$ cat config.mk
export PLATFORM = ihp-sg13g2
export DESIGN_NAME = bcd_game_counter
export DESIGN_NICKNAME = d
export VERILOG_FILES = /design/src/rtl/bcd_counter_pkg.sv /design/src/rtl/bcd_digit.sv /design/src/rtl/bcd_game_counter.sv
export SDC_FILE = /design/constraint.sdc
export NUM_CORES = 1
export LEC_CHECK = 0
export BUFFER_PORTS_ARGS = -buffer_cell sg13g2_buf_2
export CAP_MARGIN = 15
export CORE_ASPECT_RATIO = 0.9
export CORE_MARGIN = 25
export CORE_UTILIZATION = 59
export CTS_CLUSTER_SIZE = 5
export DETAILED_ROUTE_END_ITERATION = 12
export PLACE_DENSITY = 0.81
export SYNTH_ARGS = -nofsm -noshare
export SYNTH_HDL_FRONTEND = slang
export SYNTH_SLANG_ARGS = --single-unit
export TNS_END_PERCENT = 100
$ cat constraint.sdc
create_clock -name clk -period 4.55 [get_ports clk]
set_input_delay 0.2275 -clock clk [delete_from_list [all_inputs] [get_ports clk]]
set_output_delay 0.2275 -clock clk [all_outputs]
set_load 0.01 [all_outputs]
$ cat src/rtl/bcd_counter_pkg.sv
// Shared types and constants for the BCD game counter: FSM state encoding,
// BCD digit limit and default prescaler reloads.
package bcd_counter_pkg;

  typedef enum logic [1:0] {
    ST_IDLE   = 2'd0,
    ST_RUN    = 2'd1,
    ST_PAUSED = 2'd2,
    ST_DONE   = 2'd3
  } state_e;

  localparam logic [3:0] BCD_MAX = 4'd9;

  // Reloads for a 50 MHz clock: 1 Hz, 2 Hz, 2.5 Hz, 4 Hz.
  localparam int DEF_DIV0 = 49_999_999;
  localparam int DEF_DIV1 = 24_999_999;
  localparam int DEF_DIV2 = 19_999_999;
  localparam int DEF_DIV3 = 12_499_999;

  function automatic logic [3:0] bcd_clamp(input logic [3:0] d);
    return (d > BCD_MAX) ? BCD_MAX : d;
  endfunction

endpackage

$ cat src/rtl/bcd_digit.sv
// One BCD digit of the game counter. Steps when the chain carry reaches it;
// carry_out flags that this digit (and every lower one) sits at its limit.
module bcd_digit
  import bcd_counter_pkg::*;
(
  input  logic       clk,
  input  logic       rst,
  input  logic       load,
  input  logic [3:0] load_val,
  input  logic       step,
  input  logic       dir,
  input  logic       carry_in,
  output logic [3:0] value,
  output logic       carry_out
);

  logic [3:0] value_q;
  logic [3:0] value_d;
  logic       at_limit;

  always_comb begin
    at_limit  = dir ? (value_q == 4'd0) : (value_q == BCD_MAX);
    carry_out = carry_in & at_limit;
    value_d   = value_q;
    if (load) begin
      value_d = bcd_clamp(load_val);
    end else if (step && carry_in) begin
      if (dir) begin
        value_d = (value_q == 4'd0) ? BCD_MAX : value_q - 4'd1;
      end else begin
        value_d = (value_q >= BCD_MAX) ? 4'd0 : value_q + 4'd1;
      end
    end
  end

  always_ff @(posedge clk or posedge rst) begin
    if (rst) begin
      value_q <= 4'd0;
    end else begin
      value_q <= value_d;
    end
  end

  assign value = value_q;

endmodule

$ cat src/rtl/bcd_game_counter.sv
// N-digit BCD game counter with tick prescaler, speed select, up/down, pause and DONE.
// Build option: BCD_COUNTER_SAT_EN makes up mode saturate at all-9s and enter DONE.
module bcd_game_counter
  import bcd_counter_pkg::*;
#(
  parameter int               DIGITS = 2,
  parameter int               DIV_W  = 28,
  parameter logic [DIV_W-1:0] DIV0   = DIV_W'(DEF_DIV0),
  parameter logic [DIV_W-1:0] DIV1   = DIV_W'(DEF_DIV1),
  parameter logic [DIV_W-1:0] DIV2   = DIV_W'(DEF_DIV2),
  parameter logic [DIV_W-1:0] DIV3   = DIV_W'(DEF_DIV3)
) (
  input  logic                clk,
  input  logic                reset,
  input  logic                start,
  input  logic                pause,
  input  logic                clear,
  input  logic                mode,
  input  logic [1:0]          speed,
  input  logic [4*DIGITS-1:0] load_val,
  output logic [4*DIGITS-1:0] count,
  output logic                tick,
  output logic                running,
  output logic                done
);

  state_e           state_q, state_d;
  logic [DIV_W-1:0] presc_q, presc_d;
  logic             tick_q, tick_d;
  logic             done_q, done_d;
  logic             running_q, running_d;
  logic [DIV_W-1:0] div_sel;
  logic             load;
  logic             step;
  logic             at_end;
  logic [DIGITS:0]  carry;

  assign carry[0] = 1'b1;

  for (genvar i = 0; i < DIGITS; i++) begin : g_digit
    bcd_digit u_digit (
      .clk       (clk),
      .rst       (reset),
      .load      (load),
      .load_val  (load_val[4*i +: 4]),
      .step      (step),
      .dir       (mode),
      .carry_in  (carry[i]),
      .value     (count[4*i +: 4]),
      .carry_out (carry[i+1])
    );
  end

  // carry[DIGITS] means every digit sits at its limit for the current direction.
`ifdef BCD_COUNTER_SAT_EN
  assign at_end = carry[DIGITS];
`else
  assign at_end = mode & carry[DIGITS];
`endif

  always_comb begin
    case (speed)
      2'd0:    div_sel = DIV0;
      2'd1:    div_sel = DIV1;
      2'd2:    div_sel = DIV2;
      default: div_sel = DIV3;
    endcase
  end

  always_comb begin
    state_d = state_q;
    presc_d = presc_q;
    tick_d  = 1'b0;
    done_d  = done_q;
    load    = 1'b0;
    step    = 1'b0;
    if (clear) begin
      load    = 1'b1;
      presc_d = '0;
      state_d = ST_IDLE;
      done_d  = 1'b0;
    end else begin
      case (state_q)
        ST_IDLE: begin
          if (start && !pause) begin
            state_d = ST_RUN;
            presc_d = div_sel;
          end
        end
        // Releasing pause counts as a normal RUN edge, so the remainder resumes seamlessly.
        ST_RUN, ST_PAUSED: begin
          if (pause) begin
            state_d = ST_PAUSED;
          end else begin
            state_d = ST_RUN;
            if (presc_q == '0) begin
              presc_d = div_sel;
              tick_d  = 1'b1;
              if (at_end) begin
                state_d = ST_DONE;
                done_d  = 1'b1;
                presc_d = '0;
              end else begin
                step = 1'b1;
              end
            end else begin
              presc_d = presc_q - DIV_W'(1);
            end
          end
        end
        ST_DONE: begin
          presc_d = '0;
        end
        default: begin
          state_d = ST_IDLE;
        end
      endcase
    end
    running_d = (state_d == ST_RUN);
  end

  always_ff @(posedge clk or posedge reset) begin
    if (reset) begin
      state_q   <= ST_IDLE;
      presc_q   <= '0;
      tick_q    <= 1'b0;
      done_q    <= 1'b0;
      running_q <= 1'b0;
    end else begin
      state_q   <= state_d;
      presc_q   <= presc_d;
      tick_q    <= tick_d;
      done_q    <= done_d;
      running_q <= running_d;
    end
  end

  assign tick    = tick_q;
  assign done    = done_q;
  assign running = running_q;

endmodule
==> impl_results.rst, run 1 <==
.. list-table::
   :header-rows: 1

   * - Metric
     - Value
   * - Outcome
     - finished, final reports clean
   * - Pre-antenna DRT Iters
     - 4
   * - Number of warnings reported in the yosys synthesis log
     - 1
   * - Buffer depth of the longest clock path
     - 2
   * - Total power
     - 0.0008839 W
   * - Synthesized area divided by synthesized cell count
     - 13.87 µm²
   * - Sequential area share after synthesis
     - 39.57%
   * - Pre-CTS worst setup slack
     - 2.756 ns
   * - Static leakage
     - about 190 nW
   * - Setup bufs post-CTS
     - 0
   * - Count of non-filler cells in the finished layout
     - 413
   * - Area overhead of the layout relative to synthesis
     - 8.399%
   * - CTS tree
     - done
   * - Most common cell in the netlist
     - sg13g2_o21ai_1
   * - Destination of the worst register-to-register timing path
     - presc_q[15]$_DFFE_PP0P_
   * - TritonCTS Sinks
     - 41
   * - Total standard cell area after synthesis
     - 5077 µm²
   * - Number of antenna-violating nets in the routed design
     - 0
   * - Clk Tree Root Cell
     - sg13g2_buf_4
   * - Power density relative to cell area
     - 160.6 nW/µm²
   * - Largest net degree at the start of global routing
     - 9
   * - Fraction of final layout cells sized beyond drive strength 1
     - under 10%
   * - I/O pins
     - 27
   * - Category of the worst setup path launch point
     - register
   * - Number of instances in the synthesized netlist
     - 366
   * - Overall global routing resource usage
     - 6.791%
   * - Sink of the worst hold path
     - state_q[0]$_DFF_PP0_
   * - Setup slack of the critical path after layout
     - 2.731 ns
   * - Placeable core region
     - 8063 µm²
   * - Cells along the critical path
     - nor4_1, nand3_1, buf_1, nor3_2, nor2_1, a21oi_1, o21ai_1
   * - ANT cells
     - 0
   * - Residual DRC count
     - 0
   * - Clock power share
     - 18.3%
   * - Number of global-route vias before repair
     - 2721
   * - Required time of the critical path
     - 4.67 ns
   * - Die Y-Extent
     - 138 µm
   * - Number of buffers added by the clock tree synthesis step
     - 9
   * - Area share of the leading cell type in the synthesized netlist
     - between 30% and 40%
   * - Number of rows in the core area
     - 22
   * - Average wire length per cell after detail routing
     - 24.80 µm
   * - Setup repair after global routing missed its margin
     - no
   * - Clock period minus final worst setup slack
     - 1.819 ns
   * - Max VDD drop
     - 0.001915 V
   * - Final clock period utilization by the worst path
     - 39.97%
   * - Nature of the critical path endpoint
     - register
   * - Register clock-pin slew on the reported worst setup and hold paths
     - 0.05 ns
   * - Proportion of total power due to net switching
     - 24.80%
   * - Number of input and output port buffers inserted
     - 26
   * - Total detailed-routing wirelength
     - 10.24 mm
   * - Crit Path Max Fanout
     - 8
   * - Instance area at placement
     - between 5000 and 6000 µm²
   * - Die Area
     - 20390 µm²
   * - Total overflow reported by the global router
     - 0
   * - Count of hold buffers inserted by post-cts repair
     - 0
   * - Sequential power share
     - 61.5%
   * - Hold Path Stages
     - 2
   * - Placed Cells
     - 397
   * - F_max
     - 0.5498 GHz
   * - Horizontal die dimension
     - 147.8 µm
   * - Count of cell types in the netlist
     - 30
   * - Worst hold path type
     - input pin to register
   * - TNS Setup
     - 0 ns
   * - Most instantiated cells after synthesis
     - 44 x sg13g2_o21ai_1, 41 x sg13g2_dfrbpq_1, 41 x sg13g2_nand2_1
   * - Arrival time at the worst endpoint
     - 1.94 ns
   * - Start-to-end type of the worst setup path
     - register to register
   * - Critical path's slowest cell
     - sg13g2_nor4_1
   * - Cells taking the most area after synthesis
     - sg13g2_dfrbpq_1 40%, sg13g2_o21ai_1 7.9%, sg13g2_nand2_1 5.9%
   * - Detailed Route Iter0 Violations
     - 151
   * - Summed area of non-filler cells in the final layout
     - 5503 µm²
   * - Max-slew headroom at the worst pin
     - between 80% and 90%
   * - Clk Latency, worst-skew pair
     - 0.24 ns
   * - Final number of setup-violating endpoints
     - 0
   * - Gpl congestion
     - 0.5138
   * - Tightest Pin Transition
     - roughly 0.39 ns
   * - Register-to-register setup slack
     - 2.73 ns
   * - Flip-flop and latch count after synthesis
     - 41
   * - Final HPWL DP
     - just under 8 mm
   * - Net switching power figure
     - 0.0002192 W
   * - Critical path's top delay family
     - simple AND/OR/NAND/NOR gates
   * - Top cell type by total area after synthesis
     - sg13g2_dfrbpq_1
   * - Worst Skew
     - around 0.0095 ns
   * - Max-fanout violation count
     - 0
   * - Depth of the most critical reg-to-reg path
     - 7
   * - Tap cell count
     - 0
   * - Number of nets in the layout
     - roughly 420
   * - Startpoint of the worst-slack reg-to-reg timing path
     - presc_q[0]$_DFFE_PP0P_
   * - Worst stage delay on the critical path
     - 0.33 ns
   * - Effective utilization at floorplan
     - 62.96%
   * - Internal power
     - 0.0006645 W
   * - Combinational group share of total power
     - 20.2%
   * - First-pass GRT wire length
     - 16.06 mm
   * - Worst path bufs/invs
     - 1
   * - Via total after detailed routing
     - 2775
   * - DR vias/cell
     - 6.719
   * - Number of H-tree levels
     - 3
   * - Number of antenna violations at the first check in global routing
     - 0
   * - Start point of the worst hold path
     - clear
   * - Max-slew violation count
     - 0
   * - Final Hold Fails
     - 0
   * - Synth Net Count
     - 382
   * - Post-synth top flop
     - sg13g2_dfrbpq_1
   * - Count of instances resized after the clock tree is built
     - 0
   * - Max-cap check violation count
     - 0
cell families after synthesis:
kind of cell / count (synthesis) / synth area share, %
buffers and inverters: 37 / 4.933
flip-flops: 41 / 39.57
multiplexers: 7 / 2.538
AND/OR/NAND/NOR: 169 / 30.24
XOR/XNOR: 8 / 2.288
AO/OA/AOI/OAI: 104 / 20.43
cell usage in the layout (no fill, tap or decap):
cell type	instances
sg13g2_a21o_1	11
sg13g2_a21oi_1	29
sg13g2_a21oi_2	1
sg13g2_a221oi_1	4
sg13g2_a22oi_1	15
sg13g2_and2_1	6
sg13g2_and3_1	4
sg13g2_and4_1	4
sg13g2_buf_1	24
sg13g2_buf_2	26
sg13g2_buf_4	9
sg13g2_dfrbpq_1	41
sg13g2_inv_1	25
sg13g2_mux2_1	6
sg13g2_mux2_2	1
sg13g2_nand2_1	41
sg13g2_nand2b_1	12
sg13g2_nand3_1	16
sg13g2_nand3b_1	4
sg13g2_nand4_1	8
sg13g2_nor2_1	30
sg13g2_nor2b_1	6
sg13g2_nor3_1	17
sg13g2_nor3_2	1
sg13g2_nor4_1	12
sg13g2_nor4_2	2
sg13g2_o21ai_1	44
sg13g2_or2_1	3
sg13g2_or3_1	3
sg13g2_xnor2_1	5
sg13g2_xor2_1	3
area by class of cell:
type	instances	area, µm²
multi-input cells	288	2818
inverters	18	97.98
flip-flops and latches	41	2009
repair buffers	50	410.1
fillers	392	2560
clock buffers	9	130.6
clock inverters	7	38.10
worst max-delay path by stage:
stage | slack, ns | depth (start not counted) | start | to
5_1_grt | 2.63 | 7 | presc_q[0]$_DFFE_PP0P_ | presc_q[25]$_DFFE_PP0P_
2_1_floorplan | 2.91 | 7 | presc_q[19]$_DFFE_PP0P_ | g_digit[1].u_digit.value[3]$_DFFE_PP0P_
3_5_place_dp | 2.76 | 7 | presc_q[3]$_DFFE_PP0P_ | presc_q[7]$_DFFE_PP0P_
6_report | 2.73 | 7 | presc_q[0]$_DFFE_PP0P_ | presc_q[15]$_DFFE_PP0P_
4_1_cts | 2.76 | 7 | presc_q[3]$_DFFE_PP0P_ | presc_q[15]$_DFFE_PP0P_
3_3_place_gp | 2.85 | 7 | presc_q[19]$_DFFE_PP0P_ | g_digit[0].u_digit.value[2]$_DFFE_PP0P_
state kept, by name, indices dropped and copies added, names as in the netlist:
| register | count |
|---|---|
| presc_q | 28 |
| g_digit.u_digit.value | 8 |
| state_q | 2 |
| done | 1 |
| running | 1 |
| tick | 1 |
stage by stage:
step                hold WS, ns  util [%]
floorplan                0.2545         -
global placement         0.2650     66.16
detailed placement       0.2724     66.16
CTS                      0.1439     68.25
global route             0.1476     68.25
finish                   0.1531     68.25
power groups by stage:
stage	logic, W	clock network [W]	registers (W)
finish	0.000178	0.000162	0.000544
global placement	0.000171	0	0.000548
floorplan	0.000131	0	0.000545
CTS	0.000175	0.000165	0.000543
detailed placement	0.000174	0	0.000549
global route	0.000197	0.000179	0.000546
metal layers:
| layer | vias up | routed length [µm] | global-route usage [%] | share of wire, % |
|---|---|---|---|---|
| Metal4 | 4 | 572 | 0.1989 | 5.6 |
| Metal5 | - | 44 | 0 | 0.43 |
| Metal3 | 95 | 4861 | 11.66 | 47 |
| Metal2 | 1247 | 4763 | 15.72 | 47 |
| Metal1 | 1429 | - | - | - |
No activity file was read; power rests on OpenSTA's default activity.
==> inputs of run 2 (changes only) <==
--- a/config.mk
+++ b/config.mk
@@ -5,6 +5,7 @@
 export SDC_FILE = /design/constraint.sdc
 export NUM_CORES = 1
 export LEC_CHECK = 0
+export ABC_AREA = 1
 export BUFFER_PORTS_ARGS = -buffer_cell sg13g2_buf_2
 export CAP_MARGIN = 15
 export CORE_ASPECT_RATIO = 0.9
==> constraint.sdc (replaced) <==
create_clock -name clk -period 1.9 [get_ports clk]
set_input_delay 0.095 -clock clk [delete_from_list [all_inputs] [get_ports clk]]
set_output_delay 0.095 -clock clk [all_outputs]
set_load 0.01 [all_outputs]
==> run 2 against run 1 <==
  * The run now ends with setup timing unresolved
  * Wire length down 3.6%
  * Critical path depth up 8
  * Register-to-register slack worse by 3.0 ns
  * Sequential share of layout area down 2.2 points
  * First-iteration DRC count up 4.6%
  * Maximum frequency down 15%
  * Clock power up 140%
  * Final area up 6.8%
  * Die area down 3.5%
  * Synthesized cell count up 4.9%
  * Cell count up 18%
  * Via count up 2.3%
  * Critical path type unchanged
==> impl_results.rst, run 2 <==
.. list-table::
   :header-rows: 1

   * - Metric
     - Value
   * - Outcome
     - finished with violations (was finished, final reports clean)
   * - Violated checks
     - setup timing
   * - Pre-CTS worst setup slack
     - -0.05493 ns (was 2.756 ns)
   * - TritonCTS Sinks
     - 41 (unchanged)
   * - Largest register FFs
     - 28 (unchanged)
   * - Register-to-register setup slack
     - -0.24 ns (was 2.73 ns)
   * - F_max
     - 0.4673 GHz (was 0.5498 GHz)
   * - Effective utilization at floorplan
     - 61.14% (was 62.96%)
   * - Final clock period utilization by the worst path
     - 112.6% (was 39.97%)
   * - Total overflow reported by the global router
     - 0 (unchanged)
   * - Category of the worst setup path launch point
     - register (unchanged)
   * - Synthesized area divided by synthesized cell count
     - 12.52 µm² (was 13.87 µm²)
   * - Depth of the most critical reg-to-reg path
     - 15 (was 7)
   * - Final HPWL DP
     - 7.550 mm (was 7.910 mm)
   * - Overall global routing resource usage
     - 6.902% (was 6.791%)
   * - Die Area
     - 19690 µm² (was 20390 µm²)
   * - Cell with the most instances on the worst path
     - sg13g2_nor3_2
   * - Clk Latency, worst-skew pair
     - 0.24 ns (about the same)
   * - Most common cell in the netlist
     - sg13g2_inv_1 (was sg13g2_o21ai_1)
   * - Metal4 routed WL
     - 458 µm (was 572 µm)
   * - Buffer depth of the longest clock path
     - 2 (unchanged)
   * - Fraction of final layout cells sized beyond drive strength 1
     - 18.44% (was 9.685%)
   * - Arrival time at the worst endpoint
     - 2.25 ns (was 1.94 ns)
   * - Clock period minus final worst setup slack
     - 2.140 ns (was 1.819 ns)
   * - Most instantiated cells after synthesis
     - 69 x sg13g2_inv_1, 66 x sg13g2_nand2_1, 56 x sg13g2_o21ai_1 (was 44 x sg13g2_o21ai_1, 41 x sg13g2_dfrbpq_1, 41 x sg13g2_nand2_1)
   * - Final number of setup-violating endpoints
     - 38 (was 0)
   * - Largest register by flop count
     - presc_q (unchanged)
   * - Uppermost routed layer
     - Metal4 (was Metal5)
   * - Metal3 routed WL
     - 4.260 mm (was 4.861 mm)
   * - Critical path's slowest cell
     - sg13g2_dfrbpq_2 (was sg13g2_nor4_1)
   * - Synth Net Count
     - 400 (was 382)
   * - Flip-flop and latch count after synthesis
     - 41 (unchanged)
   * - Power density relative to cell area
     - 374.9 nW/µm² (was 160.6 nW/µm²)
   * - Register clock-pin slew on the reported worst setup and hold paths
     - 0.05 ns (about the same)
   * - Number of rows in the core area
     - 22 (unchanged)
   * - Die Y-Extent
     - 135.6 µm (was 138 µm)
   * - Worst hold path type
     - input pin to register (unchanged)
   * - Metal2 Routed Length
     - 5.151 mm (was 4.763 mm)
   * - Count of filler cells inserted in the layout
     - 367 (was 392)
   * - Tap cell count
     - 0 (unchanged)
   * - Placeable core region
     - 7864 µm² (was 8063 µm²)
   * - Clk Tree Root Cell
     - sg13g2_buf_4 (unchanged)
   * - ANT cells
     - 0 (unchanged)
   * - Crit Path Max Fanout
     - 8 (unchanged)
   * - Tightest Pin Transition
     - 0.2299 ns (was 0.3853 ns)
   * - Cells along the critical path
     - nor2_2, nand4_1, nor3_2, nand4_1, buf_1, nor3_2, nand4_1, nor3_2, nand3_1, nor3_2, buf_1, nand3b_1, nand2_2, buf_1, o21ai_1 (was nor4_1, nand3_1, buf_1, nor3_2, nor2_1, a21oi_1, o21ai_1)
   * - Start point of the worst hold path
     - pause (was clear)
   * - Residual DRC count
     - 0 (unchanged)
   * - Worst stage delay on the critical path
     - 0.20 ns (was 0.33 ns)
   * - Count of cell types in the netlist
     - 25 (was 30)
   * - Total standard cell area after synthesis
     - 4808 µm² (was 5077 µm²)
   * - Number of H-tree levels
     - 3 (unchanged)
   * - Gpl congestion
     - 0.4730 (was 0.5138)
   * - Number of nets in the layout
     - 499 (was 424)
   * - Hold Path Stages
     - 2 (unchanged)
   * - Max-slew violation count
     - 0 (unchanged)
   * - Total detailed-routing wirelength
     - 9.870 mm (was 10.24 mm)
   * - Via total after detailed routing
     - 2838 (was 2775)
   * - Max VDD drop
     - 0.004669 V (was 0.001915 V)
   * - Required time of the critical path
     - 2.01 ns (was 4.67 ns)
   * - Total power
     - 0.002203 W (was 0.0008839 W)
   * - Detailed Route Iter0 Violations
     - 158 (was 151)
   * - Destination of the worst register-to-register timing path
     - g_digit[1].u_digit.value[2]$_DFFE_PP0P_ (was presc_q[15]$_DFFE_PP0P_)
   * - Sequential area share after synthesis
     - 41.78% (was 39.57%)
   * - Number of antenna-violating nets in the routed design
     - 0 (unchanged)
   * - Setup repair after global routing missed its margin
     - yes (was no)
   * - Final Hold Fails
     - 0 (unchanged)
   * - DR vias/cell
     - 5.816 (was 6.719)
   * - Leading cell types in the layout, fill and taps excluded
     - 74 x sg13g2_inv_1, 57 x sg13g2_nand2_1, 56 x sg13g2_o21ai_1, 55 x sg13g2_buf_1, 39 x sg13g2_dfrbpq_1 (was 44 x sg13g2_o21ai_1, 41 x sg13g2_nand2_1, 41 x sg13g2_dfrbpq_1, 30 x sg13g2_nor2_1, 29 x sg13g2_a21oi_1)
   * - Start-to-end type of the worst setup path
     - register to register (unchanged)
   * - Number of warnings reported in the yosys synthesis log
     - 1 (unchanged)
   * - Startpoint of the worst-slack reg-to-reg timing path
     - presc_q[1]$_DFFE_PP0P_ (was presc_q[0]$_DFFE_PP0P_)
   * - Number of antenna violations at the first check in global routing
     - 0 (unchanged)
   * - Number of input and output port buffers inserted
     - 26 (unchanged)
   * - First-pass GRT wire length
     - 15.76 mm (was 16.06 mm)
   * - Worst Skew
     - 0.006530 ns (was 0.009461 ns)
   * - Reg area
     - 2012 µm² (was 2009 µm²)
   * - Max-fanout violation count
     - 0 (unchanged)
   * - Area of the multi-input gates
     - 2462 µm² (was 2818 µm²)
   * - Horizontal die dimension
     - 145.2 µm (was 147.8 µm)
   * - Top cell type by total area after synthesis
     - sg13g2_dfrbpq_1 (unchanged)
   * - Largest net degree at the start of global routing
     - 9 (unchanged)
   * - Number of buffers added by the clock tree synthesis step
     - 9 (unchanged)
   * - Area overhead of the layout relative to synthesis
     - 22.19% (was 8.399%)
   * - Area share of the leading cell type in the synthesized netlist
     - 41.78% (was 39.57%)
   * - Cells taking the most area after synthesis
     - sg13g2_dfrbpq_1 42%, sg13g2_o21ai_1 11%, sg13g2_nand2_1 10% (was sg13g2_dfrbpq_1 40%, sg13g2_o21ai_1 7.9%, sg13g2_nand2_1 5.9%)
   * - Number of global-route vias before repair
     - 2817 (was 2721)
   * - Most common cell after layout, fill and taps aside
     - sg13g2_inv_1 (was sg13g2_o21ai_1)
   * - Nature of the critical path endpoint
     - register (unchanged)
   * - Average wire length per cell after detail routing
     - 20.23 µm (was 24.80 µm)
   * - Sink of the worst hold path
     - tick$_DFF_PP0_ (was state_q[0]$_DFF_PP0_)
   * - Fin Hold WS
     - 0.02339 ns (was 0.1531 ns)
   * - Setup slack of the critical path after layout
     - -0.2402 ns (was 2.731 ns)
   * - Max-cap check violation count
     - 0 (unchanged)
   * - Post-synth top flop
     - sg13g2_dfrbpq_1 (unchanged)
   * - CTS tree
     - done (unchanged)
   * - Static leakage
     - 157.5 nW (was 187.6 nW)
   * - Max-slew headroom at the worst pin
     - 90.83% (was 84.63%)
   * - I/O pins
     - 27 (unchanged)
   * - Pre-antenna DRT Iters
     - 4 (unchanged)
   * - Number of instances in the synthesized netlist
     - 384 (was 366)
[run 2: cell types whose count changed after synthesis, moves of 6 or more]
cell	before	now
sg13g2_inv_1	18	69
sg13g2_nor2_1	30	37
sg13g2_mux2_1	6	0
sg13g2_a21o_1	11	3
sg13g2_nand2b_1	12	5
sg13g2_nand3_1	16	22
sg13g2_nand2_1	41	66
sg13g2_buf_1	17	6
sg13g2_o21ai_1	44	56
sg13g2_nor4_1	12	0
sg13g2_nor3_1	17	10
sg13g2_a22oi_1	15	6
[run 2: stage by stage]
stage               setup TNS [ns]  area, µm²  utilization (%)  cells
CTS                       -0.04978       5703            72.52    480
detailed placement         -0.5003       5338            67.88    444
floorplan                   -8.627       4859                -    384
finish                      -5.744       5875            74.71    488
global placement                 0       5338            67.88    444
global route                -10.22       5875            74.71    488
[run 2: timing repair]
item / 4_1_cts / 5_1_grt
resized for setup: 12 / 25
setup buffers: 20 / 9
hold buffers: 0 / 0
pin swaps: 2 / 7
setup endpoints to repair: 31 / 38
[run 2: worst max-delay path by stage]
stage / slack, ns / to / start / cells past startpoint
2_1_floorplan: -0.31 / g_digit[0].u_digit.value[1]$_DFFE_PP0P_ / presc_q[0]$_DFFE_PP0P_ / 14
6_report: -0.24 / g_digit[1].u_digit.value[2]$_DFFE_PP0P_ / presc_q[1]$_DFFE_PP0P_ / 15
5_1_grt: -0.34 / g_digit[1].u_digit.value[2]$_DFFE_PP0P_ / presc_q[1]$_DFFE_PP0P_ / 15
3_3_place_gp: 0.02 / presc_q[24]$_DFFE_PP0P_ / presc_q[0]$_DFFE_PP0P_ / 14
3_5_place_dp: -0.05 / presc_q[5]$_DFFE_PP0P_ / presc_q[0]$_DFFE_PP0P_ / 18
4_1_cts: -0.02 / g_digit[0].u_digit.value[1]$_DFFE_PP0P_ / presc_q[0]$_DFFE_PP0P_ / 14
[run 2: routing by layer]
layer | track usage [%] | vias to the layer above
Metal5 | 0 | -
Metal1 | - | 1477
Metal2 | 17.84 | 1265
Metal4 | 0 | 0
Metal3 | 10.73 | 96
[run 2: critical path: cells and delay by family, from the launching register on]
family,cells,cell delay (ns)
compound gates,1,0.06
buf+inv,3,0.32
flops,1,0.20
simple gates,11,1.45
[run 2: layout make-up]
type | count | area share, %
inverters | 70 | 6.578
repair buffers | 96 | 14.39
flip-flops and latches | 41 | 34.25
clock inverters | 7 | 0.6485
multi-input cells | 265 | 41.91
clock buffers | 9 | 2.224
[run 2: cells by family (layout without fill, tap and decap cells)]
logic type	count (synthesis)	count (layout)	share of synthesized area, %
AO/OA/AOI/OAI	98	98	19.05
flip-flops	41	41	41.78
buffers and inverters	78	182	9.661
AND/OR/NAND/NOR	159	159	27.10
XOR/XNOR	8	8	2.415
[run 2: power breakdown]
group	total, W	switching (W)	internal (W)
Clock	0.000387	0.000202	0.000185
Combinational	0.000469	0.000277	0.000192
Sequential	0.00135	0.0000530	0.00129
